**config.mk**
```make
export PLATFORM = ihp-sg13g2
export DESIGN_NAME = mux8_way16_flat
export DESIGN_NICKNAME = d
export VERILOG_FILES = /design/src/rtl/mux8_way16_pkg.sv /design/src/rtl/mux8_way16_if.sv /design/src/rtl/mux8_way16_mux2.sv /design/src/rtl/mux8_way16.sv /design/src/flat_wrapper.sv
export SDC_FILE = /design/constraint.sdc
export NUM_CORES = 1
export LEC_CHECK = 0
export BUFFER_PORTS_ARGS = -buffer_cell sg13g2_buf_2
export CORE_MARGIN = 20
export CORE_UTILIZATION = 30
export CTS_CLUSTER_DIAMETER = 200
export CTS_CLUSTER_SIZE = 5
export DETAILED_ROUTE_END_ITERATION = 7
export GPL_TIMING_DRIVEN = 0
export PLACE_DENSITY = 0.68
export SETUP_SLACK_MARGIN = 0.5
export SKIP_CTS_REPAIR_TIMING = 1
export SYNTH_ARGS = -nofsm -noshare
export SYNTH_HDL_FRONTEND = slang
export SYNTH_HIERARCHICAL = 1
export SYNTH_SLANG_ARGS = --single-unit
export TNS_END_PERCENT = 10
```
**constraint.sdc**
```tcl
create_clock -name clk -period 1.2 [get_ports clk]
set_input_delay 0.24 -clock clk [delete_from_list [all_inputs] [get_ports clk]]
set_output_delay 0.24 -clock clk [all_outputs]
set_load 0.02 [all_outputs]
```
**src/rtl/mux8_way16_pkg.sv**
```systemverilog
// Shared constants for the 8-way word multiplexer: default data width and
// the named select codes used by instantiating blocks and benches.
package mux8_way16_pkg;

    localparam int unsigned WIDTH_DEFAULT = 16;

    // Select codes; A is index 0, H is index 7. All eight codes are valid.
    typedef enum logic [2:0] {
        SEL_A = 3'd0,
        SEL_B = 3'd1,
        SEL_C = 3'd2,
        SEL_D = 3'd3,
        SEL_E = 3'd4,
        SEL_F = 3'd5,
        SEL_G = 3'd6,
        SEL_H = 3'd7
    } sel_e;

endpackage

```
**src/rtl/mux8_way16_if.sv**
```systemverilog
// Bus bundle for the 8-way multiplexer: select code, eight data words and
// the registered result.
interface mux8_way16_if #(
    parameter int unsigned WIDTH = mux8_way16_pkg::WIDTH_DEFAULT
);
    logic [2:0]       S;
    logic [WIDTH-1:0] A;
    logic [WIDTH-1:0] B;
    logic [WIDTH-1:0] C;
    logic [WIDTH-1:0] D;
    logic [WIDTH-1:0] E;
    logic [WIDTH-1:0] F;
    logic [WIDTH-1:0] G;
    logic [WIDTH-1:0] H;
    logic [WIDTH-1:0] Y;

    // Source of select and data, consumer of the result.
    modport master (
        output S, A, B, C, D, E, F, G, H,
        input  Y
    );

    // The multiplexer itself.
    modport slave (
        input  S, A, B, C, D, E, F, G, H,
        output Y
    );
endinterface

```
**src/rtl/mux8_way16_mux2.sv**
```systemverilog
// Combinational WIDTH-bit 2:1 multiplexer; S=0 selects A, S=1 selects B.
module mux2_way16 #(
    parameter int unsigned WIDTH = mux8_way16_pkg::WIDTH_DEFAULT
) (
    output logic [WIDTH-1:0] Y,
    input  logic             S,
    input  logic [WIDTH-1:0] A,
    input  logic [WIDTH-1:0] B
);

    assign Y = S ? B : A;

endmodule

```
**src/rtl/mux8_way16.sv**
```systemverilog
// Registered 8-way WIDTH-bit multiplexer. A binary tree of 2:1 muxes forms
// the selected word (S[0] at the leaves, S[2] at the root); the result is
// captured into Y on each rising edge, cleared by synchronous active-low reset.
module mux8_way16
    import mux8_way16_pkg::*;
#(
    parameter int unsigned WIDTH = WIDTH_DEFAULT
) (
    input  logic         clk,
    input  logic         rst_n,
    mux8_way16_if.slave  bus
);

    logic [WIDTH-1:0] ab;
    logic [WIDTH-1:0] cd;
    logic [WIDTH-1:0] ef;
    logic [WIDTH-1:0] gh;
    logic [WIDTH-1:0] abcd;
    logic [WIDTH-1:0] efgh;
    logic [WIDTH-1:0] sel;
    logic [WIDTH-1:0] y_d;
    logic [WIDTH-1:0] y_q;

    // First level: S[0] picks within each adjacent pair.
    mux2_way16 #(.WIDTH(WIDTH)) u_ab (.Y(ab), .S(bus.S[0]), .A(bus.A), .B(bus.B));
    mux2_way16 #(.WIDTH(WIDTH)) u_cd (.Y(cd), .S(bus.S[0]), .A(bus.C), .B(bus.D));
    mux2_way16 #(.WIDTH(WIDTH)) u_ef (.Y(ef), .S(bus.S[0]), .A(bus.E), .B(bus.F));
    mux2_way16 #(.WIDTH(WIDTH)) u_gh (.Y(gh), .S(bus.S[0]), .A(bus.G), .B(bus.H));

    // Second level: S[1] picks between pair results.
    mux2_way16 #(.WIDTH(WIDTH)) u_abcd (.Y(abcd), .S(bus.S[1]), .A(ab), .B(cd));
    mux2_way16 #(.WIDTH(WIDTH)) u_efgh (.Y(efgh), .S(bus.S[1]), .A(ef), .B(gh));

    // Root: S[2] makes the final choice.
    mux2_way16 #(.WIDTH(WIDTH)) u_root (.Y(sel), .S(bus.S[2]), .A(abcd), .B(efgh));

    // Next-state value of the output register is the tree result.
    always_comb begin
        y_d = sel;
    end

    // Output register; reset takes priority over the selected data.
    always_ff @(posedge clk) begin
        if (!rst_n) begin
            y_q <= '0;
        end else begin
            y_q <= y_d;
        end
    end

    assign bus.Y = y_q;

endmodule

```
**src/flat_wrapper.sv**
```systemverilog
// flat-port wrapper written by rule: the top's interface ports become plain ports
module mux8_way16_flat import mux8_way16_pkg::*;
#(
    parameter int unsigned WIDTH = WIDTH_DEFAULT
)
  (clk, rst_n, bus_S, bus_A, bus_B, bus_C, bus_D, bus_E, bus_F, bus_G, bus_H, bus_Y);
  mux8_way16_if #(.WIDTH(WIDTH)) bus_i ();
  input  logic clk;
  input  logic rst_n;
  input wire logic [$bits(bus_i.S)-1:0] bus_S;
  input wire logic [$bits(bus_i.A)-1:0] bus_A;
  input wire logic [$bits(bus_i.B)-1:0] bus_B;
  input wire logic [$bits(bus_i.C)-1:0] bus_C;
  input wire logic [$bits(bus_i.D)-1:0] bus_D;
  input wire logic [$bits(bus_i.E)-1:0] bus_E;
  input wire logic [$bits(bus_i.F)-1:0] bus_F;
  input wire logic [$bits(bus_i.G)-1:0] bus_G;
  input wire logic [$bits(bus_i.H)-1:0] bus_H;
  output wire logic [$bits(bus_i.Y)-1:0] bus_Y;
  assign bus_i.S = bus_S;
  assign bus_i.A = bus_A;
  assign bus_i.B = bus_B;
  assign bus_i.C = bus_C;
  assign bus_i.D = bus_D;
  assign bus_i.E = bus_E;
  assign bus_i.F = bus_F;
  assign bus_i.G = bus_G;
  assign bus_i.H = bus_H;
  assign bus_Y = bus_i.Y;
  mux8_way16 #(.WIDTH(WIDTH)) u_core (.clk(clk), .rst_n(rst_n), .bus(bus_i));
endmodule
```
==> summary.md, run 1 <==
| Metric | Value |
|---|---|
| # IOs | `roughly 150` |
| Crit path kind | `in2reg` |
| Clock slew at reported path FFs | `approximately 0.04 ns` |
| Synth Warn # | `11` |
| Most common cell in the netlist | `mux2_1` |
| Number of diodes | `0` |
| Synth Register Bits | `16` |
| Final Setup Violations | `0` |
| Global-route wire length before repair | `14,800 um` |
| Total of max-cap violations | `0` |
| Metal3 WL | `slightly below 4000 um` |
| Drt drc | `0` |
| Post-layout power | `~1800 uW` |
| Port-buffer cells | `145` |
| Status | `completed` |
| Post-synthesis compound-gate area fraction | `0%` |
| Hold crit path type | `in2reg` |
| Final Slew Violations | `0` |
| Leak Pwr | `roughly 0.44 uW` |
| Final Cycle Share | `70.7%` |
| Mux share of post-synthesis cell area | `between 50% and 60%` |
| Detailed-route wire length | `10,800 um` |
| Die H | `between 150 and 200 um` |
| Synth area leader | `mux2_1` |
| Post-Place Cells | `approximately 330` |
| Crit path max fanout | `4` |
| Min Hold Slack | `approximately 0.27 ns` |
| Largest family of logic cells by synthesized area | `multiplexers` |
| Sink Count | `16` |
| Clock Tree Buf Depth | `2` |
| Share of the yosys chip area belonging to registers | `a little over a fifth` |
| Fmax | `between 1 and 1.5 GHz` |
| DRT antenna net count | `0` |
| Die Wd | `approximately 150 um` |
| Fin. Hold Viols | `0` |
| DR vias/cell | `just under 5` |
| WHS Path Cells | `2` |
| Worst slew pin tran | `approximately 0.25 ns` |
| Post-DR wirelength/cell | `around 31 um` |
| Core box area | `approximately 12,000 um2` |
| Share of cells above drive strength 1 | `a little under two thirds` |
| Fin cells | `around 340` |
| Top_reg_cell synth | `dfrbpq_1` |
| Synth Area per Inst | `about 23 um2` |
| Starting DRT DRC Count | `55` |
| Relative slew slack | `90.1%` |
| Pin count of the biggest net entering global routing | `9` |
| Critical path data required time | `1.27 ns` |
| Maximum VDD drop | `~5.6 mV` |
| Hold path start | `rst_n` |
| Fin crit period | `0.848 ns` |
| Post-synthesis simple-gate area fraction | `under 10%` |
| Fillers | `approximately 710` |
| Mapped Cells | `160` |
| Largest cells by area after synthesis | `mux2_1, mux2_2, dfrbpq_1` |
| Nets | `478` |
| Total track usage | `approximately 6%` |
| Max-fanout violation count | `0` |
| Crit. End Element | `register` |
| Arr. time, crit path | `~0.92 ns` |
| Die ar. | `about 23,000 um2` |
| RSZ-0062 raised after global routing | `yes` |
| Gr ovfl total | `0` |
| PwrDens | `approximately 320 nW/um2` |
| Metal4 WL | `around 22 um` |
| Vias in the first global route | `~1,900` |
| Pre-antenna DRT Iters | `4` |
| Placement Setup Slack | `-0.110 ns` |
| Max FFs per register | `16` |
| Synth cell count leaders | `mux2_1, mux2_2, and2_1, dfrbpq_1, buf_16` |
| Metal2 Wirelength | `6800 um` |
| Starting Density | `a little under a third` |
| Area growth, synth to finish | `48.8%` |
| Post-Syn Area | `approximately 3700 um2` |
| H-tree Lvls | `2` |
| Detailed Place HPWL | `9590 um` |
| Synth unique cells | `7` |
| CTS tree | `built` |
| Initial antenna violation count | `0` |
| Worst setup margin | `0.352 ns` |
| DR vias | `1,666` |
| Synth top area share | `between 30% and 40%` |
| Num CTS Buffers | `5` |
| Core Util, Final | `between 40% and 50%` |
| Final GP Congestion | `0.582` |
| Hold path endpoint | `u_core/bus.Y[0]` |
| Clock Tree Root | `buf_4` |
| FP Rows | `28` |
| Post-synthesis xor/xnor area fraction | `0%` |
| Well Taps | `0` |
| CP startpoint kind | `input port` |
[report_power, final]
part	internal, uW	switching (uW)
sequential	776	6.13
clock	152	111
combinational	495	215
total	1420	331
[routing by layer]
layer	share of wire, %	GRT usage [%]	up-vias
Metal1	-	-	951
Metal2	63	17.6	709
Metal3	37	8.21	6
Metal4	0.20	0	0
Metal5	0	0	-
[critical path: stages]
cell,delay [ns]
buf_16,0.05
buf_1,0.09
mux2_2,0.19
mux2_2,0.13
mux2_2,0.14
and2_1,0.08
[cells by family after synthesis]
logic type,after synthesis
and+or+nand+nor,16
DFF,16
muxes,112
other,1
buffers and inverters,15
[per-stage QoR]
| step | cell area, um2 | setup TNS, ns |
|---|---|---|
| floorplan | 3810 | 0 |
| global placement | 5130 | 0 |
| detailed placement | 5190 | -0.745 |
| CTS | 5260 | 0 |
| global route | 5510 | 0 |
| finish | 5510 | 0 |
[final cells by class]
class	instances	area [um2]	share of cell area (%)
multi-input cells	128	2250	40.9
repair buffers	163	1620	29.5
flip-flops and latches	16	784	14.2
plain buffers	15	659	12.0
tie cells	16	116	2.11
clock buffers	5	72.6	1.32
[worst max path at each step]
stage               startpoint                to  slack, ns  cells after the start
global placement      bus_S[0]   u_core/bus.Y[7]       0.20                      6
floorplan             bus_S[0]  u_core/bus.Y[10]       0.29                      6
detailed placement    bus_S[0]   u_core/bus.Y[4]      -0.11                      7
CTS                   bus_S[0]   u_core/bus.Y[4]       0.08                      7
finish                bus_S[0]   u_core/bus.Y[0]       0.35                      6
global route          bus_S[0]   u_core/bus.Y[5]       0.30                      7
[layout by cell type (no fill, tap or decap)]
| cell | count |
|---|---|
| and2_1 | 16 |
| buf_1 | 6 |
| buf_16 | 18 |
| buf_2 | 151 |
| buf_4 | 7 |
| buf_8 | 1 |
| dfrbpq_1 | 16 |
| mux2_1 | 70 |
| mux2_2 | 42 |
| tiehi | 16 |
Power figures use the tool's default switching activity.
==> run 2, diff against run 1 <==
--- a/config.mk
+++ b/config.mk
@@ -5,6 +5,7 @@
 export SDC_FILE = /design/constraint.sdc
 export NUM_CORES = 1
 export LEC_CHECK = 0
+export ABC_AREA = 1
 export BUFFER_PORTS_ARGS = -buffer_cell sg13g2_buf_2
 export CORE_MARGIN = 20
 export CORE_UTILIZATION = 30
@@ -12,7 +13,7 @@
 export CTS_CLUSTER_SIZE = 5
 export DETAILED_ROUTE_END_ITERATION = 7
 export GPL_TIMING_DRIVEN = 0
-export PLACE_DENSITY = 0.68
+export PLACE_DENSITY = 0.64
 export SETUP_SLACK_MARGIN = 0.5
 export SKIP_CTS_REPAIR_TIMING = 1
 export SYNTH_ARGS = -nofsm -noshare
==> constraint.sdc (replaced) <==
create_clock -name clk -period 0.8 [get_ports clk]
set_input_delay 0.16 -clock clk [delete_from_list [all_inputs] [get_ports clk]]
set_output_delay 0.16 -clock clk [all_outputs]
set_load 0.02 [all_outputs]
==> summary.md, run 2 <==
| Metric | Value |
|---|---|
| Drt drc | `0` |
| Crit. End Element | `register` |
| DR vias/cell | `around 4.7` |
| Vias in the first global route | `roughly 3,000` |
| Final Cycle Share | `86.3%` |
| Post-layout power | `2840 uW` |
| CP most frequent cell | `nand2_2` |
| Crit path kind | `in2reg` |
| Number of diodes | `0` |
| Synth area leader | `nand2_2` |
| RSZ-0062 raised after global routing | `yes` |
| Pin count of the biggest net entering global routing | `9` |
| Detailed Place HPWL | `between 10,000 and 15,000 um` |
| Core box area | `16,200 um2` |
| Arr. time, crit path | `about 0.76 ns` |
| Area of the multi-input gates | `between 3000 and 4000 um2` |
| Family with the most delay on the worst path | `buffers and inverters` |
| Synth top area share | `around 32%` |
| Detailed-route wire length | `about 13,000 um` |
| Well Taps | `0` |
| Maximum VDD drop | `roughly 11 mV` |
| CP peak stage delay | `roughly 0.20 ns` |
| Metal2 Wirelength | `approximately 7400 um` |
| Post-DR wirelength/cell | `between 20 and 25 um` |
| Port-buffer cells | `between 100 and 150` |
| Metal3 global-route usage | `9.51%` |
| Synth Area per Inst | `12.3 um2` |
| # IOs | `~150` |
| Metal4 Track Usage GR | `less than 1%` |
| Most common cell in the netlist | `nand2_1` |
| Fin crit period | `between 0.6 and 0.7 ns` |
| Most common cell after layout, fill and taps aside | `nand2_2` |
| CTS tree | `built` |
| Crit path max fanout | `8` |
| DR vias | `around 2,800` |
| Die ar. | `slightly below 30,000 um2` |
| Starting Density | `31.4%` |
| H-tree Lvls | `2` |
| Leak Pwr | `between 0.6 and 0.7 uW` |
| Metal2 Resource Use GR | `around 16%` |
| Crit-path slowest cell | `buf_1` |
| Sink Count | `16` |
| PwrDens | `395 nW/um2` |
| GRT busiest layer | `Metal2` |
| Total of max-cap violations | `0` |
| Metal4 WL | `around 220 um` |
| Gr ovfl total | `0` |
| Fillers | `1,057` |
| Commonest non-fill, non-tap cells in the layout | `nand2_2, nand2_1, buf_2, buf_16` |
| Area growth, synth to finish | `41.3%` |
| Hold crit path type | `in2reg` |
| Share of the yosys chip area belonging to registers | `between 10% and 20%` |
| Metal3 WL | `5850 um` |
| Fmax | `around 1.4 GHz` |
| Fin. Hold Viols | `0` |
| Starting DRT DRC Count | `108` |
| Worst setup margin | `about 0.11 ns` |
| Die Wd | `approximately 170 um` |
| Final Setup Violations | `0` |
| Critical-path cell list | `buf_16 > inv_16 > buf_16 > buf_1 > nand2_2 > nand2_2 > nand2_2 > inv_2` |
| Post-Syn Area | `roughly 5100 um2` |
| Register area | `roughly 800 um2` |
| Top_reg_cell synth | `dfrbpq_1` |
| Placement Setup Slack | `-0.299 ns` |
| Num CTS Buffers | `5` |
| Synth Warn # | `11` |
| Synth unique cells | `9` |
| Global-route wire length before repair | `approximately 20,000 um` |
| Critical path data required time | `0.87 ns` |
| Final Slew Violations | `0` |
| FP Rows | `33` |
| Total track usage | `slightly above 6%` |
| Share of cells above drive strength 1 | `between 60% and 70%` |
| Nets | `736` |
| Area post-placement | `slightly below 7000 um2` |
| Clock Tree Root | `buf_4` |
| Mapped Cells | `414` |
| Final non-filler cell area | `roughly 7200 um2` |
| Synth Register Bits | `16` |
| Status | `completed` |
| Final GP Congestion | `between 0.5 and 0.6` |
| CP startpoint kind | `input port` |
| Synth cell count leaders | `nand2_1, nand2_2, dfrbpq_1, buf_16, inv_2` |
| WP buf/inv | `5` |
| Worst slew pin tran | `0.247 ns` |
| Initial antenna violation count | `0` |
| Largest cells by area after synthesis | `nand2_2, nand2_1, dfrbpq_1` |
| Relative slew slack | `around nine tenths` |
| Die H | `about 170 um` |
| Max-fanout violation count | `0` |
| Pre-antenna DRT Iters | `4` |
| Max FFs per register | `16` |
| Clock slew at reported path FFs | `0.03 ns` |
| DRT antenna net count | `0` |
| Clock Tree Buf Depth | `2` |
==> run 2: cell count changes after synthesis, moves of 7 or more <==
cell,previous run,this run
nand2_2,0,150
mux2_1,70,0
inv_16,0,7
and2_1,16,0
mux2_2,42,0
nand2_1,0,202
inv_2,0,10
==> run 2: metrics by stage <==
stage	TNS, ns	hold slack, ns	cells	utilization (%)
2_1_floorplan	0	0.239	429	-
3_3_place_gp	-0.0221	0.379	574	41.2
3_5_place_dp	-3.12	0.379	589	41.9
4_1_cts	-1.03	0.186	594	42.3
5_1_grt	0	0.190	601	44.4
6_report	0	0.191	601	44.4
==> run 2: cell families after synthesis <==
family                 after synthesis  synth area share, %
buffers and inverters               45                 23.5
flip-flops                          16                 15.4
other                                1                0.143
AND/OR/NAND/NOR                    352                 61.0
==> run 2: power by group <==
part           total [uW]  internal, uW  switching [uW]
clock network         403           228             174
logic                1270           676             598
registers            1160          1150            7.72
==> run 2: final cells by class <==
class	count	share of cell area, %
Multi-Input combinational cell	352	45.4
Sequential cell	16	10.9
Timing Repair Buffer	167	23.9
Buffer	22	12.4
Clock buffer	5	1.01
Tie cell	16	1.62
Inverter	23	4.82
==> run 2: per-layer routing <==
layer / share of wire (%) / up-vias
Metal3: 43 / 33
Metal5: 0 / -
Metal1: - / 1588
Metal4: 1.7 / 0
Metal2: 55 / 1186
==> run 2: worst paths after layout <==
check	from	end	depth (start not counted)
hold / removal	rst_n	u_core/bus.Y[2]	3
setup / recovery	bus_S[2]	u_core/bus.Y[12]	8
==> run 3, diff against run 2 <==
--- a/config.mk
+++ b/config.mk
@@ -14,6 +14,7 @@
 export DETAILED_ROUTE_END_ITERATION = 7
 export GPL_TIMING_DRIVEN = 0
 export PLACE_DENSITY = 0.64
+export RECOVER_POWER = 100
 export SETUP_SLACK_MARGIN = 0.5
 export SKIP_CTS_REPAIR_TIMING = 1
 export SYNTH_ARGS = -nofsm -noshare
==> summary.md, run 3 (synthesis gave the netlist of run 2 again) <==
| Metric | Value |
|---|---|
| CP peak stage delay | `0.19 ns` |
| Fin Setup TNS | `0 ns` |
| CP startpoint kind | `input port` |
| Detailed Place HPWL | `between 10,000 and 15,000 um` |
| Max-fanout violation count | `0` |
| Most common cell after layout, fill and taps aside | `nand2_2` |
| Cell internal pwr | `between 2000 and 2500 uW` |
| Relative slew slack | `90.7%` |
| Max FFs per register | `16` |
| Fin crit period | `slightly below 0.7 ns` |
| Die Wd | `about 170 um` |
| Final Cycle Share | `a little under nine tenths` |
| Initial antenna violation count | `0` |
| Comb power frac | `44.4%` |
| Number of diodes | `0` |
| Total track usage | `between 6 and 7%` |
| Starting DRT DRC Count | `111` |
| Area of the multi-input gates | `around 3200 um2` |
| Switch Pwr | `771 uW` |
| Sw Ratio | `between 20% and 30%` |
| Pin count of the biggest net entering global routing | `9` |
| Register area | `between 700 and 800 um2` |
| Critical-path cell list | `buf_16 > inv_16 > buf_16 > buf_1 > nand2_1 > nand2_2 > nand2_2 > inv_2` |
| Num CTS Buffers | `5` |
| WP buf/inv | `5` |
| Drt drc | `0` |
| Hold path endpoint | `u_core/bus.Y[2]` |
| Detailed-route wire length | `between 10,000 and 15,000 um` |
| Clock Tree Root | `buf_4` |
| RSZ-0062 raised after global routing | `yes` |
| Leak Pwr | `~0.63 uW` |
| CTS tree | `built` |
| Post-DR wirelength/cell | `22.4 um` |
| Arr. time, crit path | `0.76 ns` |
| Total of max-cap violations | `0` |
| Maximum VDD drop | `roughly 10 mV` |
| Core Util, Final | `44.0%` |
| Die H | `between 150 and 200 um` |
| Final GP Congestion | `0.558` |
| PwrDens | `~400 nW/um2` |
| Critical path data required time | `0.87 ns` |
| Commonest non-fill, non-tap cells in the layout | `nand2_2, nand2_1, buf_2, buf_1, buf_16` |
| Crit path kind | `in2reg` |
| Crit-path slowest cell | `buf_1` |
| WHS Path Cells | `3` |
| Crit. End Element | `register` |
| Fillers | `1,061` |
| Family with the most delay on the worst path | `buffers and inverters` |
| Port-buffer cells | `~150` |
| FP Rows | `33` |
| H-tree Lvls | `2` |
| DR vias | `between 2,000 and 3,000` |
| Share of cells above drive strength 1 | `~61%` |
| Pre-antenna DRT Iters | `4` |
| Global-route wire length before repair | `between 15,000 and 20,000 um` |
| Gr ovfl total | `0` |
| Nets | `736` |
| Area growth, synth to finish | `40.0%` |
| Hold crit path type | `in2reg` |
| Final Setup Violations | `0` |
| Vias in the first global route | `approximately 3,100` |
| Clock Tree Buf Depth | `2` |
| Sequential Power Share | `around two fifths` |
| Sink Count | `16` |
| DR vias/cell | `about 4.7` |
| # IOs | `between 100 and 150` |
| Worst slew pin tran | `0.234 ns` |
| Starting Density | `31.4%` |
| Final Slew Violations | `0` |
| Well Taps | `0` |
| Status | `completed` |
| Hold path start | `rst_n` |
| Clock share of power | `between 10% and 20%` |
| Core box area | `approximately 16,000 um2` |
| Fin. Hold Viols | `0` |
| Crit path max fanout | `8` |
| Clock slew at reported path FFs | `0.04 ns` |
| Fmax | `between 1 and 1.5 GHz` |
| Die ar. | `29,000 um2` |
| DRT antenna net count | `0` |
[run 3: through the flow]
step / instances / worst slack (ns) / cell area, um2 / hold WS (ns) / power, uW
CTS: 594 / -0.109 / 6840 / 0.186 / 2780
global route: 601 / 0.0497 / 7110 / 0.190 / 2980
floorplan: 429 / 0.0794 / 5340 / 0.239 / 1960
global placement: 574 / -0.0221 / 6660 / 0.379 / 2330
finish: 601 / 0.116 / 7110 / 0.190 / 2810
detailed placement: 589 / -0.299 / 6770 / 0.379 / 2370
[run 3: worst max-delay path by stage]
stage | from | endpoint | slack, ns | cells past startpoint
3_5_place_dp | bus_S[0] | u_core/bus.Y[10] | -0.30 | 12
6_report | bus_S[2] | u_core/bus.Y[7] | 0.12 | 8
3_3_place_gp | bus_S[0] | u_core/bus.Y[3] | -0.02 | 10
2_1_floorplan | bus_S[0] | u_core/bus.Y[10] | 0.08 | 11
4_1_cts | bus_S[0] | u_core/bus.Y[10] | -0.11 | 12
5_1_grt | bus_S[0] | u_core/bus.Y[5] | 0.05 | 12
[run 3: routing by layer]
layer	wire length, um	track usage (%)	part of all wire [%]
Metal2	7330	15.8	55
Metal3	5800	9.51	43
Metal4	312	0.254	2.3
Metal5	0	0	0
[run 3: power by group through the flow]
stage          Clock (uW)  Combinational, uW  Sequential [uW]
4_1_cts               420               1210             1160
2_1_floorplan           0                758             1200
3_5_place_dp            0               1200             1170
3_3_place_gp            0               1160             1170
6_report              404               1250             1160
5_1_grt               452               1370             1160
[run 3: worst min-delay path, cell delays in order]
cell     delay, ns
buf_2         0.11
nand2_1       0.05
inv_1         0.02
[run 3: final cells by class]
cell class | count | area share, %
clock buffers | 5 | 1.02
multi-input cells | 352 | 45.2
plain buffers | 22 | 12.5
inverters | 23 | 4.87
flip-flops and latches | 16 | 11.0
tie cells | 16 | 1.63
repair buffers | 167 | 23.7
